[config.mk]
export PLATFORM = ihp-sg13g2
export DESIGN_NAME = card_deal_arbiter
export DESIGN_NICKNAME = d
export VERILOG_FILES = /design/src/rtl/card_deal_arbiter.sv
export SDC_FILE = /design/constraint.sdc
export NUM_CORES = 1
export LEC_CHECK = 0
export BUFFER_PORTS_ARGS = -buffer_cell sg13g2_buf_2
export CAP_MARGIN = 20
export CELL_PAD_IN_SITES_DETAIL_PLACEMENT = 1
export CELL_PAD_IN_SITES_GLOBAL_PLACEMENT = 1
export CORE_ASPECT_RATIO = 1.25
export CORE_MARGIN = 18
export CORE_UTILIZATION = 30
export DETAILED_ROUTE_END_ITERATION = 7
export GPL_TIMING_DRIVEN = 0
export HOLD_SLACK_MARGIN = 0.06
export PLACE_DENSITY = 0.68
export SYNTH_ARGS = -nofsm -noshare
export SYNTH_HDL_FRONTEND = slang
export SYNTH_SLANG_ARGS = --single-unit
[constraint.sdc]
create_clock -name clk_arb_i -period 1.04 [get_ports clk_arb_i]
set_input_delay 0.104 -clock clk_arb_i [delete_from_list [all_inputs] [get_ports clk_arb_i]]
set_output_delay 0.104 -clock clk_arb_i [all_outputs]
set_load 0.03 [all_outputs]
[src/rtl/card_deal_arbiter.sv]
// Round-robin card request arbiter between player and dealer in front of a fixed-latency card datapath.
// Optional burn card after reset/reshuffle: define DEAL_BURN_CARD_EN.
module card_deal_arbiter #(
    parameter int CARD_LAT  = 2,
    parameter int DECK_SIZE = 52
) (
    input  logic       clk_arb_i,
    input  logic       rst_arb_i,
    input  logic       req_player_i,
    input  logic       req_dealer_i,
    input  logic       reshuffle_i,
    input  logic [7:0] card_dp_i,
    output logic       req_card_state_o,
    output logic [7:0] card_o,
    output logic       ack_player_o,
    output logic       ack_dealer_o,
    output logic       busy_o,
    output logic       deck_empty_o,
    output logic [5:0] cards_dealt_o
);

    localparam logic [2:0] IDLE    = 3'd0;
    localparam logic [2:0] ISSUE   = 3'd1;
    localparam logic [2:0] WAIT    = 3'd2;
    localparam logic [2:0] DELIVER = 3'd3;
    localparam logic [2:0] EMPTY   = 3'd4;
`ifdef DEAL_BURN_CARD_EN
    localparam logic [2:0] BURN    = 3'd5;
`endif

    logic [2:0] state;
    logic [3:0] wait_cnt;
    logic       grant_dealer;
    logic       last_dealer;
    logic       rs_pend;
    logic       ack_p;
    logic       ack_d;
    logic [7:0] card_q;
    logic [5:0] dealt;
    logic       pick_dealer;
    logic       any_req;
`ifdef DEAL_BURN_CARD_EN
    logic       burn_pend;
    logic       burning;
`endif

    // Dealer wins only when alone or when the player was served last.
    always_comb begin
        any_req     = req_player_i | req_dealer_i;
        pick_dealer = req_dealer_i & (~req_player_i | ~last_dealer);
    end

    always_ff @(posedge clk_arb_i) begin
        if (rst_arb_i) begin
            state        <= IDLE;
            wait_cnt     <= '0;
            grant_dealer <= 1'b0;
            last_dealer  <= 1'b1;
            rs_pend      <= 1'b0;
            ack_p        <= 1'b0;
            ack_d        <= 1'b0;
            card_q       <= 8'h00;
            dealt        <= '0;
`ifdef DEAL_BURN_CARD_EN
            burn_pend    <= 1'b1;
            burning      <= 1'b0;
`endif
        end else begin
            ack_p <= 1'b0;
            ack_d <= 1'b0;
            case (state)
                IDLE: begin
                    if (reshuffle_i) begin
                        dealt <= '0;
`ifdef DEAL_BURN_CARD_EN
                        burn_pend <= 1'b1;
                    end else if (burn_pend) begin
                        state <= BURN;
`endif
                    end else if (any_req) begin
                        grant_dealer <= pick_dealer;
                        last_dealer  <= pick_dealer;
                        state        <= ISSUE;
                    end
                end
`ifdef DEAL_BURN_CARD_EN
                BURN: begin
                    burning   <= 1'b1;
                    burn_pend <= 1'b0;
                    if (reshuffle_i) rs_pend <= 1'b1;
                    state <= ISSUE;
                end
`endif
                ISSUE: begin
                    if (reshuffle_i) rs_pend <= 1'b1;
                    wait_cnt <= 4'(CARD_LAT - 1);
                    state    <= WAIT;
                end
                WAIT: begin
                    if (reshuffle_i) rs_pend <= 1'b1;
                    // Card is captured on the last WAIT edge so card_o is valid alongside the ack.
                    if (wait_cnt == 4'd0) begin
                        state <= DELIVER;
                        dealt <= dealt + 6'd1;
`ifdef DEAL_BURN_CARD_EN
                        if (!burning) begin
`else
                        begin
`endif
                            card_q <= card_dp_i;
                            ack_p  <= ~grant_dealer;
                            ack_d  <= grant_dealer;
                        end
                    end else begin
                        wait_cnt <= wait_cnt - 4'd1;
                    end
                end
                DELIVER: begin
`ifdef DEAL_BURN_CARD_EN
                    burning <= 1'b0;
`endif
                    if (rs_pend || reshuffle_i) begin
                        dealt   <= '0;
                        rs_pend <= 1'b0;
                        state   <= IDLE;
`ifdef DEAL_BURN_CARD_EN
                        burn_pend <= 1'b1;
`endif
                    end else if (dealt == 6'(DECK_SIZE)) begin
                        state <= EMPTY;
                    end else begin
                        state <= IDLE;
                    end
                end
                EMPTY: begin
                    if (reshuffle_i) begin
                        dealt <= '0;
                        state <= IDLE;
`ifdef DEAL_BURN_CARD_EN
                        burn_pend <= 1'b1;
`endif
                    end
                end
                default: state <= IDLE;
            endcase
        end
    end

    assign req_card_state_o = (state == ISSUE);
    assign busy_o           = (state != IDLE) && (state != EMPTY);
    assign deck_empty_o     = (state == EMPTY);
    assign ack_player_o     = ack_p;
    assign ack_dealer_o     = ack_d;
    assign card_o           = card_q;
    assign cards_dealt_o    = dealt;

endmodule

==> results of run 1 <==
[per-stage QoR]
stage	TNS, ns	worst slack [ns]	utilization	hold slack [ns]
floorplan	0	0.0145	-	0.210
global placement	-2.05	-0.180	0.374	0.275
detailed placement	-3.82	-0.350	0.381	0.278
CTS	-0.00667	-0.00372	0.433	0.0625
global route	-0.759	-0.0768	0.445	0.0652
finish	-0.0939	-0.0151	0.445	0.0774
[flip-flops by register name, indices dropped and copies added (netlist names)]
register and cells:
ack_dealer_o 1, ack_player_o 1, card_o 8, cards_dealt_o 6, grant_dealer 1, last_dealer 1
rs_pend 1, state 3, wait_cnt 4
[area by class of cell]
type	instances	area, um2
clock buffers	5	72.6
repair buffers	64	653
plain buffers	5	92.5
inverters	9	56.2
clock inverters	2	10.9
fillers	586	4450
tie cells	26	189
multi-input cells	119	1210
flip-flops and latches	26	1290
[power by group through the flow]
stage | clock, mW | sequential (mW) | combinational, mW
after CTS | 0.432 | 1.42 | 0.328
after floorplan | 0 | 1.45 | 0.153
final | 0.409 | 1.42 | 0.357
after global routing | 0.470 | 1.42 | 0.390
after detailed placement | 0 | 1.44 | 0.258
after global placement | 0 | 1.44 | 0.249
[path summary, 6_finish.rpt]
check	startpoint	endpoint	slack (ns)	cells after the start
setup / recovery	wait_cnt[0]	card_o[7]	-0.02	6
hold / removal	card_dp_i[1]	card_o[1]	0.08	3
setup reg to reg	wait_cnt[0]	card_o[7]	-0.02	6
hold reg to reg	card_o[4]	card_o[4]	0.30	2
[cells in the final DEF (no fill, tap or decap), types with 4 or more instances in the layout]
cell type,instances
mux2_1,5
nand2b_1,12
a21oi_1,17
tiehi,26
nor3_1,6
nor2_1,9
buf_4,8
inv_1,9
dfrbpq_2,7
buf_8,4
nor4_1,4
o21ai_1,7
buf_1,19
dfrbpq_1,19
buf_2,40
nand2_2,6
nand2_1,13
a21oi_2,5
nand3_1,9
[worst register-to-register path, stage by stage (launching register included)]
cell	delay [ns]
dfrbpq_2	0.21
or4_1	0.22
nor3_2	0.14
buf_8	0.11
buf_4	0.10
nand2b_1	0.09
a21oi_2	0.06
[cell families after synthesis]
| family | Yosys count | share of synthesized area |
|---|---|---|
| other cells | 1 | 0.00287 |
| flops | 26 | 0.503 |
| buf+inv | 14 | 0.0423 |
| mux | 5 | 0.0358 |
| compound gates | 31 | 0.116 |
| simple gates | 83 | 0.300 |
[layer usage]
| metal | vias up | global-route usage |
|---|---|---|
| Metal5 | - | 0 |
| Metal4 | 0 | 0 |
| Metal3 | 18 | 0.0722 |
| Metal2 | 596 | 0.153 |
| Metal1 | 743 | - |
[what timing repair did]
action,in CTS,in global routing
pin swaps,12,12
endpoints found under the setup margin,20,22
hold buffers,1,0
setup buffers,24,5
hold endpoints to repair,1,0
cloned,0,0
resized for setup,33,18
==> impl_metrics.csv, run 1 <==
group,metric,value,unit
layout,finalNonFillerCells,256,
synth,yosysMostFrequentCell,"dfrbpq_1",
layout,final_area,3570,um2
worst_setup_path,start_kind,"register",
worst_hold_path,hold_path.class,"input pin to register",
synth,synthFlopType,"dfrbpq_1",
power_and_ir_drop,clockPowerShare,0.187,
layout,drive_above_1_share,0.320,
layout,nets,269,
worst_setup_path,path_buf_inv,2,
synth,synth_cell_types,30,
sta,setup_violations,10,
synth,yosys_register_bits,26,
sta,hold_violations,0,
placed_design,io_buffer_count,31,
power_and_ir_drop,swShare,0.198,
worst_setup_path,critPathArrivalTime,1.13,ns
detailed_routing,drc,0,
sta,period_needed,1.06,ns
placed_design,dpl_cell_area,3050,um2
clock_tree,clock_sinks,26,
synth,synth_area,2530,um2
detailed_routing,wl_metal4,51,um
grt,overflow,0,
placed_design,gp_congestion,0.476,
worst_setup_path,cp_top_family,"simple AND/OR/NAND/NOR gates",
floorplanning,die_w,118,um
grt,grt_antenna_before_repair,0,
sta,post-route-period-util,1.01,
clock_tree,cts_tree,"built",
detailed_routing,vias,1357,
placed_design,dp_hpwl,4.29,mm
worst_setup_path,required,1.12,ns
detailed_routing,drt-metal2-wl,3.69,mm
synth,synth.area.top_cells,"dfrbpq_1 (50%), a21oi_1 (7.5%), nand2_1 (5.4%)",
power_and_ir_drop,leakage,272,nW
floorplanning,tap_cells,0,
job,cap_violations,0,
floorplanning,num_rows,26,
grt,grt_max_degree,9,
sta,layout_setup_ws,-0.0151,ns
detailed_routing,wl_metal3,2.33,mm
floorplanning,core_area,8020,um2
grt,first_global_vias,1474,
sta,skew,0.00440,ns
power_and_ir_drop,vdd_ir_drop_max,4140,uV
floorplanning,die_h,139,um
detailed_routing,wl,6.07,mm
placed_design,dp.cells,224,
synth,yosysTopAreaCellShare,0.503,
layout,syn_to_final_growth,41.0,%
floorplanning,dieArea,16400,um2
grt,grt_pass1_wl,9.84,mm
sta,rsz0062_at_grt,"true",
worst_setup_path,cp-end-kind,"register",
detailed_routing,postRouteAntennaNets,0,
power_and_ir_drop,fin_total_pwr,2.19,mW
synth,ys_warn_count,1,
clock_tree,clk_path_buf_depth,2,
power_and_ir_drop,power_switching,0.434,mW
clock_tree,root_buffer,"buf_4",
detailed_routing,first_pass_iters,4,
sta,drv_slew,0,
run_status,status,"finished with violations",
power_and_ir_drop,powerDensity,613,nW/um2
synth,synth_cells,160,
run_status,violations,"setup timing",
synth,synth-seq-area-share,0.503,
sta,drv_fanout,0,
synth,synth_common_cells,"dfrbpq_1 (26), a21oi_1 (21), nand2_1 (19)",
synth,synth_area_per_cell,15.8,um2
sta,slew_headroom,0.916,
layout,diodes,0,
clock_tree,clk_pin_slew_worst_paths,0.05,ns
detailed_routing,wl_per_cell,23.7,um
power_and_ir_drop,power_frac_seq,0.650,
power_and_ir_drop,internal_power,1.75,mW
sta,fmax,948,MHz
worst_setup_path,crit_chain,"or4_1 -> nor3_2 -> buf_8 -> buf_4 -> nand2b_1 -> a21oi_2",
worst_setup_path,slowest_delay,0.22,ns
worst_setup_path,critPathKind,"register to register",
floorplanning,start_util,0.316,
sta,tightestPinTransition,0.212,ns
floorplanning,io_pins,32,
detailed_routing,viasPerCell,5.30,
clock_tree,clkLatencyLatePin,0.20,ns
synth,synth_area_leader_cell,"dfrbpq_1",
clock_tree,htreeDepth,2,
worst_setup_path,crit_fanout,7,
grt,grt_usage,0.0539,
clock_tree,cts_made_buffers,5,
detailed_routing,routed.top_layer,"Metal4",
detailed_routing,drt-initial-drc-count,91,
worst_setup_path,crit_slowest_cell,"or4_1",
power_and_ir_drop,combPwrFrac,0.163,
Note: power is estimated with default switching activity, not from simulation.
==> run 2, diff against run 1 <==
PLACE_DENSITY = 0.66   (was 0.68)
clock period = 1.03 ns   (was 1.04 ns; I/O delays follow)
==> impl_metrics.csv, run 2 (synthesized netlist as in run 1, its figures left out) <==
group,metric,value,unit
run_status,status,"finished with violations",
run_status,violations,"setup timing",
clock_tree,htreeDepth,2,
worst_setup_path,crit_fanout,4,
floorplanning,tap_cells,0,
placed_design,io_buffer_count,31,
layout,final_cell_mix,"buf_2 (34), tiehi (26), buf_1 (24), dfrbpq_1 (18), a21oi_1 (13)",
worst_hold_path,hold_start,"card_dp_i[4]",
power_and_ir_drop,leakage,266,nW
worst_hold_path,hold_end,"card_o[4]",
clock_tree,cts_tree,"built",
worst_setup_path,crit_chain,"or4_1 -> buf_2 -> nand3_1 -> and4_1 -> mux2_1",
sta,layout_setup_ws,-0.0326,ns
sta,hold_violations,0,
worst_setup_path,crit_slowest_cell,"or4_1",
floorplanning,core_area,8020,um2
power_and_ir_drop,powerDensity,606,nW/um2
worst_setup_path,required,1.11,ns
clock_tree,clk_path_buf_depth,2,
detailed_routing,wl,6.41,mm
job,cap_violations,0,
worst_setup_path,rrSetupSlack,-0.03,ns
power_and_ir_drop,vdd_ir_drop_max,4610,uV
clock_tree,clk_pin_slew_worst_paths,0.05,ns
detailed_routing,wl_per_cell,24.8,um
placed_design,post-place-ws,-0.425,ns
worst_setup_path,slowest_delay,0.25,ns
sta,period_needed,1.06,ns
clock_tree,clkLatencyLatePin,0.20,ns
grt,overflow,0,
layout,final_common_cell,"buf_2",
floorplanning,start_util,0.316,
sta,drv_slew,0,
layout,fill_cells,581,
worst_hold_path,hold_path.class,"input pin to register",
grt,grt_pass1_wl,9.66,mm
worst_setup_path,critPathKind,"register to register",
worst_setup_path,worstReg2RegStart,"wait_cnt[3]",
layout,seq_area,1290,um2
detailed_routing,viasPerCell,5.37,
layout,syn_to_final_growth,46.0,%
floorplanning,num_rows,26,
clock_tree,clock_sinks,26,
worst_setup_path,critPathArrivalTime,1.14,ns
detailed_routing,drc,0,
floorplanning,dieArea,16400,um2
layout,diodes,0,
worst_setup_path,cp-end-kind,"register",
grt,grt_usage,0.0532,
clock_tree,root_buffer,"buf_4",
detailed_routing,vias,1391,
sta,rsz0062_at_grt,"true",
detailed_routing,drt-initial-drc-count,94,
worst_hold_path,whs_path_depth,3,
layout,multi_input_area,1260,um2
sta,setup_violations,7,
layout,nets,272,
sta,post-route-period-util,1.03,
clock_tree,cts_made_buffers,5,
detailed_routing,first_pass_iters,4,
floorplanning,io_pins,32,
placed_design,dp_hpwl,4.41,mm
sta,tightestPinTransition,0.251,ns
floorplanning,die_h,139,um
floorplanning,die_w,118,um
sta,fmax,941,MHz
sta,slew_headroom,0.900,
worst_setup_path,start_kind,"register",
placed_design,gp_congestion,0.490,
detailed_routing,postRouteAntennaNets,0,
layout,largest_reg_flops,8,
grt,grt_antenna_before_repair,0,
worst_setup_path,worst-r2r-cell-count,5,
worst_setup_path,rr_endpoint,"cards_dealt_o[5]",
grt,first_global_vias,1464,
sta,drv_fanout,0,
power_and_ir_drop,fin_total_pwr,2.24,mW
layout,drive_above_1_share,0.336,
sta,skew,0.00489,ns
grt,grt_max_degree,9,
-- run 2: cell count changes in the layout (fill, tap and decap cells not counted), moves of 2 or more --
cell,before,now
a21oi_2,5,9
a21oi_1,17,13
buf_2,40,34
buf_4,8,6
nand2_1,13,11
dlygate4sd3_1,1,3
buf_1,19,24
nand2_2,6,8
buf_8,4,8
-- run 2: area by class of cell --
| type | instances | area share |
|---|---|---|
| tie cells | 26 | 0.0510 |
| multi-input cells | 119 | 0.340 |
| plain buffers | 5 | 0.0250 |
| repair buffers | 67 | 0.198 |
| clock buffers | 5 | 0.0196 |
| clock inverters | 2 | 0.00294 |
| inverters | 9 | 0.0152 |
| flip-flops and latches | 26 | 0.348 |
-- run 2: metrics by stage --
step | area (um2) | TNS [ns] | hold slack [ns] | util | std cells
2_1_floorplan | 2710 | 0 | 0.209 | - | 185
3_3_place_gp | 3000 | -2.23 | 0.276 | 0.374 | 216
3_5_place_dp | 3050 | -4.59 | 0.278 | 0.381 | 224
4_1_cts | 3450 | -0.338 | 0.0620 | 0.430 | 249
5_1_grt | 3700 | -1.00 | 0.0596 | 0.461 | 259
6_report | 3700 | -0.112 | 0.0717 | 0.461 | 259
-- run 2: worst max-delay path by stage --
| stage | from | end | slack, ns |
|---|---|---|---|
| 2_1_floorplan | state[1] | state[2] | 0.004 |
| 3_3_place_gp | wait_cnt[0] | card_o[0] | -0.19 |
| 3_5_place_dp | wait_cnt[0] | card_o[5] | -0.43 |
| 4_1_cts | wait_cnt[3] | cards_dealt_o[3] | -0.04 |
| 5_1_grt | state[1] | wait_cnt[0] | -0.09 |
| 6_report | wait_cnt[3] | cards_dealt_o[5] | -0.03 |
-- run 2: what timing repair did --
item | CTS | global route
cloned | 0 | 0
hold buffers | 1 | 2
hold endpoints to repair | 1 | 2
pin swaps | 13 | 16
setup buffers | 19 | 10
endpoints found under the setup margin | 21 | 22
gates resized for setup | 37 | 25
-- run 2: critical path: cells and delay by family (launching register included) --
kind / cells / cell delay, ns
flip-flops: 1 / 0.19
AND/OR/NAND/NOR: 3 / 0.49
buffers and inverters: 1 / 0.10
multiplexers: 1 / 0.16
-- run 2: power breakdown --
part	total, mW	internal [mW]	switching (mW)
sequential	1.44	1.42	0.0231
combinational	0.389	0.190	0.198
clock	0.415	0.186	0.229
total	2.24	1.79	0.450
-- run 2: metal layers --
metal | up-vias | GRT usage | wire, um
Metal4 | 0 | 0.00143 | 172
Metal3 | 34 | 0.0759 | 2450
Metal2 | 606 | 0.144 | 3790
Metal5 | - | 0 | 0
Metal1 | 751 | - | -
==> run 3, diff against run 2 <==
CORE_UTILIZATION = 43   (was 30)
PLACE_DENSITY = 0.87   (was 0.66)
==> impl_metrics.csv, run 3 (synthesized netlist as in run 1, its figures left out) <==
group,metric,value,unit
run_status,status,"finished with violations",
run_status,violations,"setup timing",
detailed_routing,wl_per_cell,29.9,um
floorplanning,die_w,105,um
floorplanning,dieArea,12700,um2
clock_tree,htreeDepth,2,
detailed_routing,first_pass_iters,4,
sta,tightestPinTransition,0.246,ns
layout,nets,273,
layout,largest_reg_flops,8,
sta,setup_violations,15,
floorplanning,start_util,0.447,
worst_setup_path,critPathKind,"register to register",
placed_design,gp_congestion,0.503,
sta,drv_fanout,0,
floorplanning,num_rows,22,
sta,post-route-period-util,1.08,
worst_setup_path,crit_slowest_cell,"or4_1",
layout,final_cell_mix,"buf_2 (34), buf_1 (26), tiehi (26), dfrbpq_1 (19), a21oi_1 (14)",
clock_tree,root_buffer,"buf_4",
sta,rsz0062_at_grt,"true",
layout,diodes,0,
sta,hold_violations,0,
floorplanning,die_h,122,um
sta,period_needed,1.11,ns
clock_tree,cts_hold_buf,0,
power_and_ir_drop,leakage,114,nW
layout,drive_above_1_share,0.346,
layout,syn_to_final_growth,46.6,%
grt,grt_antenna_before_repair,0,
power_and_ir_drop,vdd_ir_drop_max,5670,uV
layout,finalNonFillerCells,260,
placed_design,post-place-ws,-0.428,ns
floorplanning,io_pins,32,
sta,skew,0.00753,ns
clock_tree,clk_pin_slew_worst_paths,0.05,ns
worst_setup_path,start_kind,"register",
clock_tree,clk_path_buf_depth,2,
grt,overflow,0,
placed_design,dp_hpwl,4.63,mm
detailed_routing,vias,1552,
placed_design,dp.cells,224,
clock_tree,cts_made_buffers,5,
detailed_routing,postRouteAntennaNets,0,
sta,drv_slew,0,
power_and_ir_drop,fin_total_pwr,2.27,mW
worst_hold_path,hold_path.class,"input pin to register",
layout,final_common_cell,"buf_2",
detailed_routing,drt-initial-drc-count,85,
detailed_routing,drc,0,
worst_setup_path,cp_top_family,"simple AND/OR/NAND/NOR gates",
sta,hold_ws,0.0710,ns
worst_setup_path,slowest_delay,0.24,ns
sta,finalSetupTns,-0.824,ns
worst_setup_path,cpMostUsedCell,"buf_16",
sta,slew_headroom,0.902,
grt,grt_pass1_wl,10.5,mm
power_and_ir_drop,powerDensity,613,nW/um2
worst_setup_path,crit_fanout,8,
clock_tree,cts_tree,"built",
worst_setup_path,required,1.10,ns
worst_setup_path,cp-end-kind,"register",
worst_setup_path,critPathArrivalTime,1.18,ns
grt,first_global_vias,1466,
sta,layout_setup_ws,-0.0840,ns
grt,grt_max_degree,9,
floorplanning,core_area,5670,um2
clock_tree,clock_sinks,26,
floorplanning,tap_cells,0,
sta,fmax,898,MHz
grt,grt_usage,0.0772,
job,cap_violations,0,
worst_setup_path,path_buf_inv,3,
clock_tree,clkLatencyLatePin,0.20,ns
detailed_routing,viasPerCell,5.97,
placed_design,io_buffer_count,31,
worst_setup_path,crit_chain,"or4_1 -> nor3_2 -> buf_8 -> buf_16 -> buf_16 -> nand2_2 -> a21oi_2",
detailed_routing,wl,7.76,mm
==> run 3: cell types whose count changed in the layout (fill, tap and decap cells not counted), sizes merged <==
cell,change
buf,+4
dlygate4sd3,-3
==> run 3: cell type report <==
cell class | instances | area [um2]
buffer | 5 | 92.5
clock buffer | 5 | 72.6
clock inverter | 2 | 10.9
fill | 399 | 1960
inverter | 9 | 58.1
multi-input combinational | 119 | 1280
sequential | 26 | 1290
tie | 26 | 189
timing repair buffer | 68 | 728
==> run 3: path summary, 6_finish.rpt <==
path / start / end / slack (ns) / cells after the start
worst min register to register: grant_dealer / ack_player_o / 0.31 / 1
worst max-delay path: wait_cnt[2] / card_o[5] / -0.08 / 7
worst max register to register: wait_cnt[2] / card_o[5] / -0.08 / 7
worst min-delay path: card_dp_i[1] / card_o[1] / 0.07 / 3
==> run 3: power breakdown <==
group          switching (mW)  internal [mW]
Sequential             0.0245           1.41
Clock                   0.238          0.186
Combinational           0.224          0.187
Total                   0.487           1.79
==> run 3: per-layer routing <==
| metal | vias to the layer above | wire [um] | global-route usage |
|---|---|---|---|
| Metal5 | - | 9 | 0 |
| Metal3 | 40 | 2840 | 0.0917 |
| Metal4 | 3 | 305 | 0.00515 |
| Metal2 | 759 | 4610 | 0.234 |
| Metal1 | 750 | - | - |
==> run 3: metrics by stage <==
step / instance area [um2] / util
2_1_floorplan: 2710 / -
3_3_place_gp: 3000 / 0.528
3_5_place_dp: 3050 / 0.539
4_1_cts: 3450 / 0.609
5_1_grt: 3710 / 0.655
6_report: 3710 / 0.655
==> run 3: timing repair <==
action	in CTS	in global routing
gates cloned	0	0
setup endpoints to repair	21	26
gates resized for setup	40	27
setup buffers	19	14
pin swaps	17	17
==> run 3: worst register-to-register path: stages (launching register included) <==
cell      delay (ns)
dfrbpq_2        0.20
or4_1           0.24
nor3_2          0.16
buf_8           0.12
buf_16          0.07
buf_16          0.07
nand2_2         0.05
a21oi_2         0.07
